[config.mk]
export PLATFORM = ihp-sg13g2
export DESIGN_NAME = tcm_port_arbiter_flat
export DESIGN_NICKNAME = d
export VERILOG_FILES = /design/src/rtl/tcm_port_arbiter_if.sv /design/src/rtl/tcm_port_arbiter.sv /design/src/flat_wrapper.sv
export SDC_FILE = /design/constraint.sdc
export NUM_CORES = 1
export LEC_CHECK = 0
export ABC_AREA = 1
export BUFFER_PORTS_ARGS = -buffer_cell sg13g2_buf_4
export CAP_MARGIN = 25
export CORE_ASPECT_RATIO = 0.5
export CORE_MARGIN = 17
export CORE_UTILIZATION = 34
export CTS_BUF_LIST = sg13g2_buf_4 sg13g2_buf_8 sg13g2_buf_16
export DETAILED_ROUTE_END_ITERATION = 7
export GPL_ROUTABILITY_DRIVEN = 0
export PLACE_DENSITY = 0.89
export SETUP_SLACK_MARGIN = 0.5
export SLEW_MARGIN = 20
export SYNTH_ARGS = -nofsm -noshare
export SYNTH_HDL_FRONTEND = slang
export SYNTH_SLANG_ARGS = --single-unit
[constraint.sdc]
create_clock -name clk -period 1.3 [get_ports clk]
set_clock_uncertainty 0.1 [all_clocks]
set_input_delay 0.065 -clock clk [delete_from_list [all_inputs] [get_ports clk]]
set_output_delay 0.065 -clock clk [all_outputs]
set_load 0.02 [all_outputs]
[src/rtl/tcm_port_arbiter_if.sv]
// Request/response and RAM-side signal bundle for one TCM port arbiter.
// The slave modport is the arbiter's view; the master modport is the requesters' and RAM's view.
interface tcm_port_arbiter_if #(
    parameter int unsigned ADDR_WIDTH = 14,
    parameter int unsigned DATA_WIDTH = 32
);
    logic                      ifu_req_valid;
    logic                      ifu_req_ready;
    logic [ADDR_WIDTH-1:0]     ifu_req_addr;
    logic                      ifu_rsp_valid;
    logic [DATA_WIDTH-1:0]     ifu_rsp_rdata;

    logic                      lsu_req_valid;
    logic                      lsu_req_ready;
    logic [ADDR_WIDTH-1:0]     lsu_req_addr;
    logic                      lsu_req_we;
    logic [DATA_WIDTH-1:0]     lsu_req_wdata;
    logic [DATA_WIDTH/8-1:0]   lsu_req_wmask;
    logic                      lsu_rsp_valid;
    logic [DATA_WIDTH-1:0]     lsu_rsp_rdata;

    logic                      ldr_active;
    logic                      ldr_req_valid;
    logic                      ldr_req_ready;
    logic [ADDR_WIDTH-1:0]     ldr_req_addr;
    logic [DATA_WIDTH-1:0]     ldr_req_wdata;

    logic                      ram_cs;
    logic                      ram_we;
    logic [ADDR_WIDTH-1:0]     ram_addr;
    logic [DATA_WIDTH/8-1:0]   ram_wem;
    logic [DATA_WIDTH-1:0]     ram_din;
    logic [DATA_WIDTH-1:0]     ram_dout;

    modport slave (
        input  ifu_req_valid, ifu_req_addr,
        output ifu_req_ready, ifu_rsp_valid, ifu_rsp_rdata,
        input  lsu_req_valid, lsu_req_addr, lsu_req_we, lsu_req_wdata, lsu_req_wmask,
        output lsu_req_ready, lsu_rsp_valid, lsu_rsp_rdata,
        input  ldr_active, ldr_req_valid, ldr_req_addr, ldr_req_wdata,
        output ldr_req_ready,
        output ram_cs, ram_we, ram_addr, ram_wem, ram_din,
        input  ram_dout
    );

    modport master (
        output ifu_req_valid, ifu_req_addr,
        input  ifu_req_ready, ifu_rsp_valid, ifu_rsp_rdata,
        output lsu_req_valid, lsu_req_addr, lsu_req_we, lsu_req_wdata, lsu_req_wmask,
        input  lsu_req_ready, lsu_rsp_valid, lsu_rsp_rdata,
        output ldr_active, ldr_req_valid, ldr_req_addr, ldr_req_wdata,
        input  ldr_req_ready,
        input  ram_cs, ram_we, ram_addr, ram_wem, ram_din,
        output ram_dout
    );
endinterface

[src/rtl/tcm_port_arbiter.sv]
// Single-port TCM arbiter: loader > LSU > IFU with IFU anti-starvation,
// one access per cycle and a registered owner tag routing the 1-cycle read data.
module tcm_port_arbiter #(
    parameter int unsigned ADDR_WIDTH   = 14,
    parameter int unsigned DATA_WIDTH   = 32,
    parameter int unsigned STARVE_LIMIT = 4
) (
    input  logic               clk,
    input  logic               rst_n,
    tcm_port_arbiter_if.slave  bus
);
    localparam logic [3:0] LIMIT = 4'(STARVE_LIMIT);

    typedef enum logic [2:0] {
        OWN_NONE,
        OWN_IFU,
        OWN_LSU_RD,
        OWN_LSU_WR,
        OWN_LDR
    } own_e;

    own_e       rsp_own, rsp_own_nxt;
    logic [3:0] starve_cnt, starve_cnt_nxt;
    logic       force_ifu;
    logic       ifu_gnt, lsu_gnt, ldr_gnt;

    // Grants are gated by rst_n so nothing is granted while reset is held.
    always_comb begin
        force_ifu = (starve_cnt == LIMIT) && bus.ifu_req_valid && !bus.ldr_active;
        ldr_gnt   = rst_n && bus.ldr_active && bus.ldr_req_valid;
        lsu_gnt   = rst_n && !bus.ldr_active && bus.lsu_req_valid && !force_ifu;
        ifu_gnt   = rst_n && !bus.ldr_active && bus.ifu_req_valid
                    && (force_ifu || !bus.lsu_req_valid);
    end

    assign bus.ldr_req_ready = ldr_gnt;
    assign bus.lsu_req_ready = lsu_gnt;
    assign bus.ifu_req_ready = ifu_gnt;

    always_comb begin
        bus.ram_cs   = 1'b0;
        bus.ram_we   = 1'b0;
        bus.ram_addr = '0;
        bus.ram_wem  = '0;
        bus.ram_din  = '0;
        if (ldr_gnt) begin
            bus.ram_cs   = 1'b1;
            bus.ram_we   = 1'b1;
            bus.ram_addr = bus.ldr_req_addr;
            bus.ram_wem  = '1;
            bus.ram_din  = bus.ldr_req_wdata;
        end else if (lsu_gnt) begin
            bus.ram_cs   = 1'b1;
            bus.ram_we   = bus.lsu_req_we;
            bus.ram_addr = bus.lsu_req_addr;
            bus.ram_wem  = bus.lsu_req_we ? bus.lsu_req_wmask : '0;
            bus.ram_din  = bus.lsu_req_wdata;
        end else if (ifu_gnt) begin
            bus.ram_cs   = 1'b1;
            bus.ram_addr = bus.ifu_req_addr;
        end
    end

    always_comb begin
        rsp_own_nxt    = OWN_NONE;
        starve_cnt_nxt = starve_cnt;
        if (ldr_gnt)      rsp_own_nxt = OWN_LDR;
        else if (lsu_gnt) rsp_own_nxt = bus.lsu_req_we ? OWN_LSU_WR : OWN_LSU_RD;
        else if (ifu_gnt) rsp_own_nxt = OWN_IFU;

        // Count only LSU wins taken while IFU was waiting; saturate at the limit.
        if (ifu_gnt || !bus.ifu_req_valid)
            starve_cnt_nxt = '0;
        else if (lsu_gnt && starve_cnt != LIMIT)
            starve_cnt_nxt = starve_cnt + 4'd1;
    end

    always_ff @(posedge clk or negedge rst_n) begin
        if (!rst_n) begin
            rsp_own    <= OWN_NONE;
            starve_cnt <= '0;
        end else begin
            rsp_own    <= rsp_own_nxt;
            starve_cnt <= starve_cnt_nxt;
        end
    end

    assign bus.ifu_rsp_valid = (rsp_own == OWN_IFU);
    assign bus.ifu_rsp_rdata = (rsp_own == OWN_IFU) ? bus.ram_dout : '0;
    assign bus.lsu_rsp_valid = (rsp_own == OWN_LSU_RD) || (rsp_own == OWN_LSU_WR);
    assign bus.lsu_rsp_rdata = (rsp_own == OWN_LSU_RD) ? bus.ram_dout : '0;
endmodule

[src/flat_wrapper.sv]
// flat-port wrapper written by rule: the top's interface ports become plain ports
module tcm_port_arbiter_flat 
#(
    parameter int unsigned ADDR_WIDTH   = 14,
    parameter int unsigned DATA_WIDTH   = 32,
    parameter int unsigned STARVE_LIMIT = 4
)
  (clk, rst_n, bus_ifu_req_valid, bus_ifu_req_addr, bus_ifu_req_ready, bus_ifu_rsp_valid, bus_ifu_rsp_rdata, bus_lsu_req_valid, bus_lsu_req_addr, bus_lsu_req_we, bus_lsu_req_wdata, bus_lsu_req_wmask, bus_lsu_req_ready, bus_lsu_rsp_valid, bus_lsu_rsp_rdata, bus_ldr_active, bus_ldr_req_valid, bus_ldr_req_addr, bus_ldr_req_wdata, bus_ldr_req_ready, bus_ram_cs, bus_ram_we, bus_ram_addr, bus_ram_wem, bus_ram_din, bus_ram_dout);
  tcm_port_arbiter_if #(.ADDR_WIDTH(ADDR_WIDTH), .DATA_WIDTH(DATA_WIDTH)) bus_i ();
  input  logic clk;
  input  logic rst_n;
  input wire logic [$bits(bus_i.ifu_req_valid)-1:0] bus_ifu_req_valid;
  input wire logic [$bits(bus_i.ifu_req_addr)-1:0] bus_ifu_req_addr;
  output wire logic [$bits(bus_i.ifu_req_ready)-1:0] bus_ifu_req_ready;
  output wire logic [$bits(bus_i.ifu_rsp_valid)-1:0] bus_ifu_rsp_valid;
  output wire logic [$bits(bus_i.ifu_rsp_rdata)-1:0] bus_ifu_rsp_rdata;
  input wire logic [$bits(bus_i.lsu_req_valid)-1:0] bus_lsu_req_valid;
  input wire logic [$bits(bus_i.lsu_req_addr)-1:0] bus_lsu_req_addr;
  input wire logic [$bits(bus_i.lsu_req_we)-1:0] bus_lsu_req_we;
  input wire logic [$bits(bus_i.lsu_req_wdata)-1:0] bus_lsu_req_wdata;
  input wire logic [$bits(bus_i.lsu_req_wmask)-1:0] bus_lsu_req_wmask;
  output wire logic [$bits(bus_i.lsu_req_ready)-1:0] bus_lsu_req_ready;
  output wire logic [$bits(bus_i.lsu_rsp_valid)-1:0] bus_lsu_rsp_valid;
  output wire logic [$bits(bus_i.lsu_rsp_rdata)-1:0] bus_lsu_rsp_rdata;
  input wire logic [$bits(bus_i.ldr_active)-1:0] bus_ldr_active;
  input wire logic [$bits(bus_i.ldr_req_valid)-1:0] bus_ldr_req_valid;
  input wire logic [$bits(bus_i.ldr_req_addr)-1:0] bus_ldr_req_addr;
  input wire logic [$bits(bus_i.ldr_req_wdata)-1:0] bus_ldr_req_wdata;
  output wire logic [$bits(bus_i.ldr_req_ready)-1:0] bus_ldr_req_ready;
  output wire logic [$bits(bus_i.ram_cs)-1:0] bus_ram_cs;
  output wire logic [$bits(bus_i.ram_we)-1:0] bus_ram_we;
  output wire logic [$bits(bus_i.ram_addr)-1:0] bus_ram_addr;
  output wire logic [$bits(bus_i.ram_wem)-1:0] bus_ram_wem;
  output wire logic [$bits(bus_i.ram_din)-1:0] bus_ram_din;
  input wire logic [$bits(bus_i.ram_dout)-1:0] bus_ram_dout;
  assign bus_i.ifu_req_valid = bus_ifu_req_valid;
  assign bus_i.ifu_req_addr = bus_ifu_req_addr;
  assign bus_ifu_req_ready = bus_i.ifu_req_ready;
  assign bus_ifu_rsp_valid = bus_i.ifu_rsp_valid;
  assign bus_ifu_rsp_rdata = bus_i.ifu_rsp_rdata;
  assign bus_i.lsu_req_valid = bus_lsu_req_valid;
  assign bus_i.lsu_req_addr = bus_lsu_req_addr;
  assign bus_i.lsu_req_we = bus_lsu_req_we;
  assign bus_i.lsu_req_wdata = bus_lsu_req_wdata;
  assign bus_i.lsu_req_wmask = bus_lsu_req_wmask;
  assign bus_lsu_req_ready = bus_i.lsu_req_ready;
  assign bus_lsu_rsp_valid = bus_i.lsu_rsp_valid;
  assign bus_lsu_rsp_rdata = bus_i.lsu_rsp_rdata;
  assign bus_i.ldr_active = bus_ldr_active;
  assign bus_i.ldr_req_valid = bus_ldr_req_valid;
  assign bus_i.ldr_req_addr = bus_ldr_req_addr;
  assign bus_i.ldr_req_wdata = bus_ldr_req_wdata;
  assign bus_ldr_req_ready = bus_i.ldr_req_ready;
  assign bus_ram_cs = bus_i.ram_cs;
  assign bus_ram_we = bus_i.ram_we;
  assign bus_ram_addr = bus_i.ram_addr;
  assign bus_ram_wem = bus_i.ram_wem;
  assign bus_ram_din = bus_i.ram_din;
  assign bus_i.ram_dout = bus_ram_dout;
  tcm_port_arbiter #(.ADDR_WIDTH(ADDR_WIDTH), .DATA_WIDTH(DATA_WIDTH), .STARVE_LIMIT(STARVE_LIMIT)) u_core (.clk(clk), .rst_n(rst_n), .bus(bus_i));
endmodule
==> results of run 1 <==
[synth_stat cells (all sizes together)]
cell	number	area share
nand2	88	0.23
inv	79	0.15
nor2	71	0.18
o21ai	36	0.11
nand3	19	0.059
buf	18	0.11
dfrbpq	7	0.12
a21oi	2	0.0062
nand4	2	0.0074
nor3	2	0.0062
xnor2	2	0.0099
nand2b	1	0.0031
nor2b	1	0.0031
xor2	1	0.0049
[cell families after synthesis]
kind of cell	share of synthesized area
compound gates	0.117
flops	0.117
buf+inv	0.262
xor+xnor	0.0148
simple gates	0.489
[through the flow]
stage	instance area, sq um	hold slack [ns]
detailed placement	7050	0.171
floorplan	3250	0.0620
global placement	7050	0.167
==> flow_summary.ini, run 1 <==
[clock_tree]
cts_num_sinks = 7
root_buffer = buf_4
cts_made_buffers = 3
htreeDepth = 1
postCtsSetupBuffers = 35
clockBufferDepth = 2
cts_hold_buffers = 1
cts_resized = 183

[placement]
dp.cells = 610
portBuffers = 269
dpl.hpwl_um = 14700
dp_slack_ns = 0.114

[run_status]
status = aborted with a tool error
stop_stage = 4_1_cts
tool.error = [ERROR DPL-0038] Utilization greater than 100%, impossible to legalize

[floorplan]
ios = 270
dieHeight_um = 99.8
initial_utilization = 0.371
die_w_um = 166
row_count = 16

[logic_synthesis]
synth_warnings = 1
syn-cell-area_sq_um = 2940
ys_ff_latch = 7
synth_nets = 478
syn_inst = 329
synth.distinct_cells = 23
yosysSeqAreaShare = 0.117
avgSynthCellArea_sq_um = 8.94
==> run 2: changes to the inputs <==
--- a/config.mk
+++ b/config.mk
@@ -8,14 +8,11 @@
 export ABC_AREA = 1
 export BUFFER_PORTS_ARGS = -buffer_cell sg13g2_buf_4
 export CAP_MARGIN = 25
-export CORE_ASPECT_RATIO = 0.5
 export CORE_MARGIN = 17
 export CORE_UTILIZATION = 34
-export CTS_BUF_LIST = sg13g2_buf_4 sg13g2_buf_8 sg13g2_buf_16
 export DETAILED_ROUTE_END_ITERATION = 7
 export GPL_ROUTABILITY_DRIVEN = 0
-export PLACE_DENSITY = 0.89
-export SETUP_SLACK_MARGIN = 0.5
+export PLACE_DENSITY_LB_ADDON = 0.15
 export SLEW_MARGIN = 20
 export SYNTH_ARGS = -nofsm -noshare
 export SYNTH_HDL_FRONTEND = slang
==> run 2 against run 1 <==
Against the previous run: the flow now finishes without violations; synthesized cell count unchanged; synthesized area is the same.
==> flow_summary.ini, run 2 <==
[logic_synthesis]
synth.largest_area_cell = nand2_1
yosysSeqAreaShare = 0.117
synth_most_common_cell = nand2_1
synth_warnings = 1
synth_nets = 478
synth_top_area_share = 0.188
syn-cell-area_sq_um = 2940
synth_area_leaders = nand2_1, nor2_1, inv_1
ys_ff_latch = 7
avgSynthCellArea_sq_um = 8.94
netlist_top_cells_count = nand2_1, inv_1, nor2_1, o21ai_1, nand3_1
syn_inst = 329
synth_ff_type = dfrbpq_1
synth.distinct_cells = 23

[global_routing]
grt_max_degree = 9
antenna_found_initial = 0
grt_pass1_vias = 2856
overflow = 0
grt_first_pass_wirelength_um = 21700
grt_use_total = 0.126

[clock_tree]
cts_made_buffers = 3
cts_num_sinks = 7
root_buffer = buf_4
htreeDepth = 1
path_clk_slew_ns = 0.04
clockBufferDepth = 2
clk_latency_ns = 0.17
cts_tree = done

[pwr]
swShare = 0.306
leakagePower_nw = 174
power_w = 0.00113
clockPowerShare = 0.128
p_seq_frac = 0.266
p_switching_w = 0.000347
power.internal_w = 0.000787
peakVddDrop_v = 0.00201
power-per-cell-area_nw_per_um2 = 160
p_comb_frac = 0.607

[placement]
dp_slack_ns = -0.00530
portBuffers = 269
dpl.hpwl_um = 14300
dp.cells = 611

[run_status]
status = finished clean

[worst_setup_path]
crit_required_ns = 1.13
crit_fanout = 6
cp.arrival_ns = 1.12
cp-start-kind = register
critPathKind = reg -> out
critical_path.startpoint = u_core.starve_cnt[2]
worstReg2RegStart = u_core.starve_cnt[2]
end_kind = output pin

[timing]
hold_ws_ns = 0.00163
setup_slack_ns = 0.0173
slew_violations = 0
post-route-period-util = 0.987
hold_violations = 0
layout_min_cycle_time_ns = 1.28
tightest_slew_ns = 0.295
relSlewSlack = 0.882
max_freq_mhz = 780
drv_fanout = 0
rsz0062_at_grt = true
setup_violations = 0

[cells_and_area]
post-route-util = 0.842
num_antenna_cells = 0
syn_to_final_growth_pct = 141
fin_cells = 631
drive_above_1_share = 0.491
final_cell_mix = buf_4, nand2_1, inv_1
largest_registers = u_core.starve_cnt x4, u_core.rsp_own x3
final_common_cell = buf_4
num-fill-cells = 356
final_nets = 781
top_register = u_core.starve_cnt
largest_reg_flops = 4

[floorplan]
fp.dieArea_sq_um = 16100
dieHeight_um = 127
coreArea_sq_um = 8400
taps = 0
initial_utilization = 0.350
die_w_um = 127
row_count = 24
ios = 270

[routing]
avgRoutedWirePerCell_um = 25.6
drt_first_pass_iters = 4
drc = 0
drtIter0Drc = 292
vias = 2974
avgViaCountPerCell = 4.71
drtAntennaViolNets = 0
wl_um = 16100

[worst_hold_path]
hp-class = in -> reg
hold_start = bus_ifu_req_valid

[flow_run]
maxCapViolations = 0
## run 2: cell counts after synthesis
Identical to the previous run, type by type.
## run 2: through the flow
step                area (sq um)  TNS (ns)
finish                      7080         0
global route                7080    -0.731
CTS                         6890         0
detailed placement          6770  -0.00530
global placement            6770         0
floorplan                   2940         0
## run 2: cells by family (layout without fill, tap and decap cells)
family	count (synthesis)	after routing	share of synthesized area
xor gates and xnor gates	3	3	0.0148
buffers and inverters	97	399	0.262
and+or+nand+nor	184	184	0.489
DFF	7	7	0.117
AOI/OAI and AO/OA	38	38	0.117
## run 2: layout make-up
| class | instances | area (sq um) | share of cell area |
|---|---|---|---|
| clock buffers | 3 | 43.5 | 0.00615 |
| clock inverters | 1 | 5.44 | 0.000769 |
| inverters | 79 | 457 | 0.0646 |
| multi-input cells | 225 | 1840 | 0.260 |
| flip-flops and latches | 7 | 350 | 0.0495 |
| repair buffers | 316 | 4380 | 0.619 |
## run 2: critical path: stages, from the launching register on
cell	delay, ns
dfrbpq_2	0.20
inv_4	0.03
nor2_2	0.03
nand3_1	0.05
nand3_1	0.12
buf_2	0.13
inv_8	0.04
nand2_2	0.09
o21ai_1	0.13
buf_4	0.14
## run 2: power groups by stage
stage	logic (W)	registers [W]	clock network, W
after floorplan	0.000228	0.000303	0
after global placement	0.000646	0.000303	0
after detailed placement	0.000660	0.000303	0
after CTS	0.000666	0.000300	0.000143
after global routing	0.000729	0.000302	0.000155
final	0.000688	0.000302	0.000145
## run 2: worst paths after layout
path / cells after the start / slack, ns / end
setup / recovery: 9 / 0.02 / bus_ram_wem[2]
hold / removal: 3 / 0.002 / u_core.starve_cnt[2]
setup reg to reg: 7 / 0.26 / u_core.starve_cnt[3]
hold reg to reg: 2 / 0.23 / u_core.starve_cnt[1]
max in group asynchronous: 2 / 0.86 / u_core.rsp_own[1]
min in group asynchronous: 2 / 0.21 / u_core.starve_cnt[1]
## run 2: what timing repair did
item                                    CTS  global route
pin swaps                                 3            20
hold buffers                              1             0
hold endpoints to repair                  1             0
resized for setup                         6            17
endpoints found under the setup margin   48            98
setup buffers                             5            11
## run 2: layer usage
layer,GRT usage,routed length [um],vias up
Metal4,0.000296,417,0
Metal3,0.214,7870,78
Metal1,-,-,1575
Metal5,0,0,-
Metal2,0.299,7840,1321
Power figures use the tool's default switching activity.
==> run 3: changes to the inputs <==
--- a/config.mk
+++ b/config.mk
@@ -8,8 +8,8 @@
 export ABC_AREA = 1
 export BUFFER_PORTS_ARGS = -buffer_cell sg13g2_buf_4
 export CAP_MARGIN = 25
-export CORE_MARGIN = 17
-export CORE_UTILIZATION = 34
+export CORE_UTILIZATION = 30
+export CTS_BUF_LIST = sg13g2_buf_8 sg13g2_buf_16
 export DETAILED_ROUTE_END_ITERATION = 7
 export GPL_ROUTABILITY_DRIVEN = 0
 export PLACE_DENSITY_LB_ADDON = 0.15
==> constraint.sdc (replaced) <==
create_clock -name clk -period 1.05 [get_ports clk]
set_clock_uncertainty 0.1 [all_clocks]
set_input_delay 0.0525 -clock clk [delete_from_list [all_inputs] [get_ports clk]]
set_output_delay 0.0525 -clock clk [all_outputs]
set_load 0.02 [all_outputs]
==> run 3 against run 2 <==
Against the previous run: the flow now finishes with violations (negative setup slack); clock power rose by 100%; non-clock buffer count up 19; register-to-register slack worse by 0.30 ns; critical path depth unchanged; worst setup slack got worse by 0.20 ns; combinational power is 40% higher; clock-buffer cell count stayed put; via count is 2.8% higher; worst hold slack gained 0.012 ns; routed wire length grew 6.9%; critical path type unchanged.
==> flow_summary.ini, run 3 (synthesis results as in run 2) <==
[timing]
setup_slack_ns = -0.187
relSlewSlack = 0.919
slew_violations = 0
tightest_slew_ns = 0.202
hold_ws_ns = 0.0132
setup_violations = 57
fin_setup_tns_ns = -7.50
max_freq_mhz = 808
hold_violations = 0
post-route-period-util = 1.18
drv_fanout = 0
layout_min_cycle_time_ns = 1.24
rsz0062_at_grt = true

[routing]
drtIter0Drc = 233
vias = 3058
wl_um = 17200
drc = 0
avgViaCountPerCell = 4.70
drt_first_pass_iters = 4
drtAntennaViolNets = 0
avgRoutedWirePerCell_um = 26.5

[global_routing]
grt_use_total = 0.116
busiest_layer = Metal2
overflow = 0
grt_first_pass_wirelength_um = 22500
use_metal2 = 0.280
grt_max_degree = 9
antenna_found_initial = 0
grt_pass1_vias = 2954
grtUsagemetal3 = 0.191
metal4_usage = 0.00342

[worst_hold_path]
min_to = u_core.starve_cnt[3]
hold_depth = 3
hold_start = bus_ifu_req_valid
hp-class = in -> reg

[worst_setup_path]
cp_num_buf_inv = 5
r2r_cells = 10
end_kind = output pin
cpMostUsedCell = nand3_1
crit_fanout = 7
crit_required_ns = 0.90
worstReg2RegStart = u_core.starve_cnt[2]
slowest_delay_ns = 0.19
path_cells = inv_4, nor2_2, nand3_1, nand3_1, buf_8, buf_1, buf_16, o21ai_1, buf_4
cp.arrival_ns = 1.08
critPathKind = reg -> out
slowest_stage = dfrbpq_2
rr_endpoint = u_core.rsp_own[0]
r2r_slack_ns = -0.04
cp-start-kind = register
path_delay_family = buffers and inverters

[clock_tree]
cts_num_sinks = 7
cts_tree = done
root_buffer = buf_8
clockBufferDepth = 2
cts_made_buffers = 3
path_clk_slew_ns = 0.02
cts_hold_buffers = 0
clk_latency_ns = 0.12
htreeDepth = 1

[placement]
dp_slack_ns = -0.0816
portBuffers = 269
dpl.hpwl_um = 14400

[pwr]
peakVddDrop_v = 0.00489
power_w = 0.00163
power-per-cell-area_nw_per_um2 = 204
leakagePower_nw = 200

[cells_and_area]
syn_to_final_growth_pct = 172
final_cell_mix = buf_4, inv_1, nand2_1
num_antenna_cells = 0
largest_registers = u_core.starve_cnt x4, u_core.rsp_own x3
drive_above_1_share = 0.620
largest_reg_flops = 4
final_nets = 800
num-fill-cells = 355
top_register = u_core.starve_cnt
final_common_cell = buf_4

[floorplan]
die_w_um = 134
initial_utilization = 0.316
dieHeight_um = 134
coreArea_sq_um = 9300
taps = 0
ios = 270
row_count = 25
fp.dieArea_sq_um = 18000

[flow_run]
maxCapViolations = 0

[run_status]
status = finished with violations
violations = negative setup slack
-- run 3: what timing repair did --
action                                  4_1_cts  5_1_grt
gates resized for setup                      30      109
cloned                                        0        0
setup buffers                                12       19
pin swaps                                    17       28
endpoints found under the setup margin      107      117
-- run 3: area by class of cell --
type / count / area, sq um / share of cell area
clock inverters: 1 / 5.44 / 0.000681
inverters: 79 / 461 / 0.0577
flip-flops and latches: 7 / 350 / 0.0438
clock buffers: 3 / 70.8 / 0.00886
multi-input cells: 225 / 2080 / 0.261
repair buffers: 335 / 5020 / 0.628
-- run 3: routing by layer --
metal   routed length (um)  vias to the layer above
Metal5                   0                        -
Metal2                8550                     1353
Metal4                 816                        0
Metal3                7880                       96
Metal1                   -                     1609
-- run 3: tightest hold or removal path, delay by kind of cell --
kind	cells	cell delay, ns
buffers and inverters	1	0.07
AND/OR/NAND/NOR	1	0.05
AO/OA/AOI/OAI	1	0.03
-- run 3: worst max-delay path by stage --
stage                         start               endpoint  slack, ns  cells past startpoint
2_1_floorplan     u_core.rsp_own[0]  bus_ifu_rsp_rdata[10]       0.02                      5
3_3_place_gp   u_core.starve_cnt[2]        bus_ram_din[19]      -0.01                      8
3_5_place_dp   u_core.starve_cnt[2]        bus_ram_din[21]      -0.08                      8
4_1_cts        u_core.starve_cnt[2]        bus_ram_din[21]      -0.13                      8
5_1_grt        u_core.starve_cnt[2]             bus_ram_cs      -0.26                      9
6_report       u_core.starve_cnt[2]        bus_ram_din[31]      -0.19                      9
-- run 3: power breakdown --
part,internal [W],switching [W]
combinational,0.000570,0.000395
sequential,0.000371,0.00000258
clock,0.000212,0.0000795
total,0.00115,0.000477
-- run 3: metrics by stage --
step / cell area [sq um] / utilization / instances
finish: 7990 / 0.859 / 650
global placement: 6920 / 0.745 / 619
detailed placement: 6920 / 0.745 / 619
floorplan: 2940 / - / 329
global route: 7990 / 0.859 / 650
CTS: 7220 / 0.777 / 635
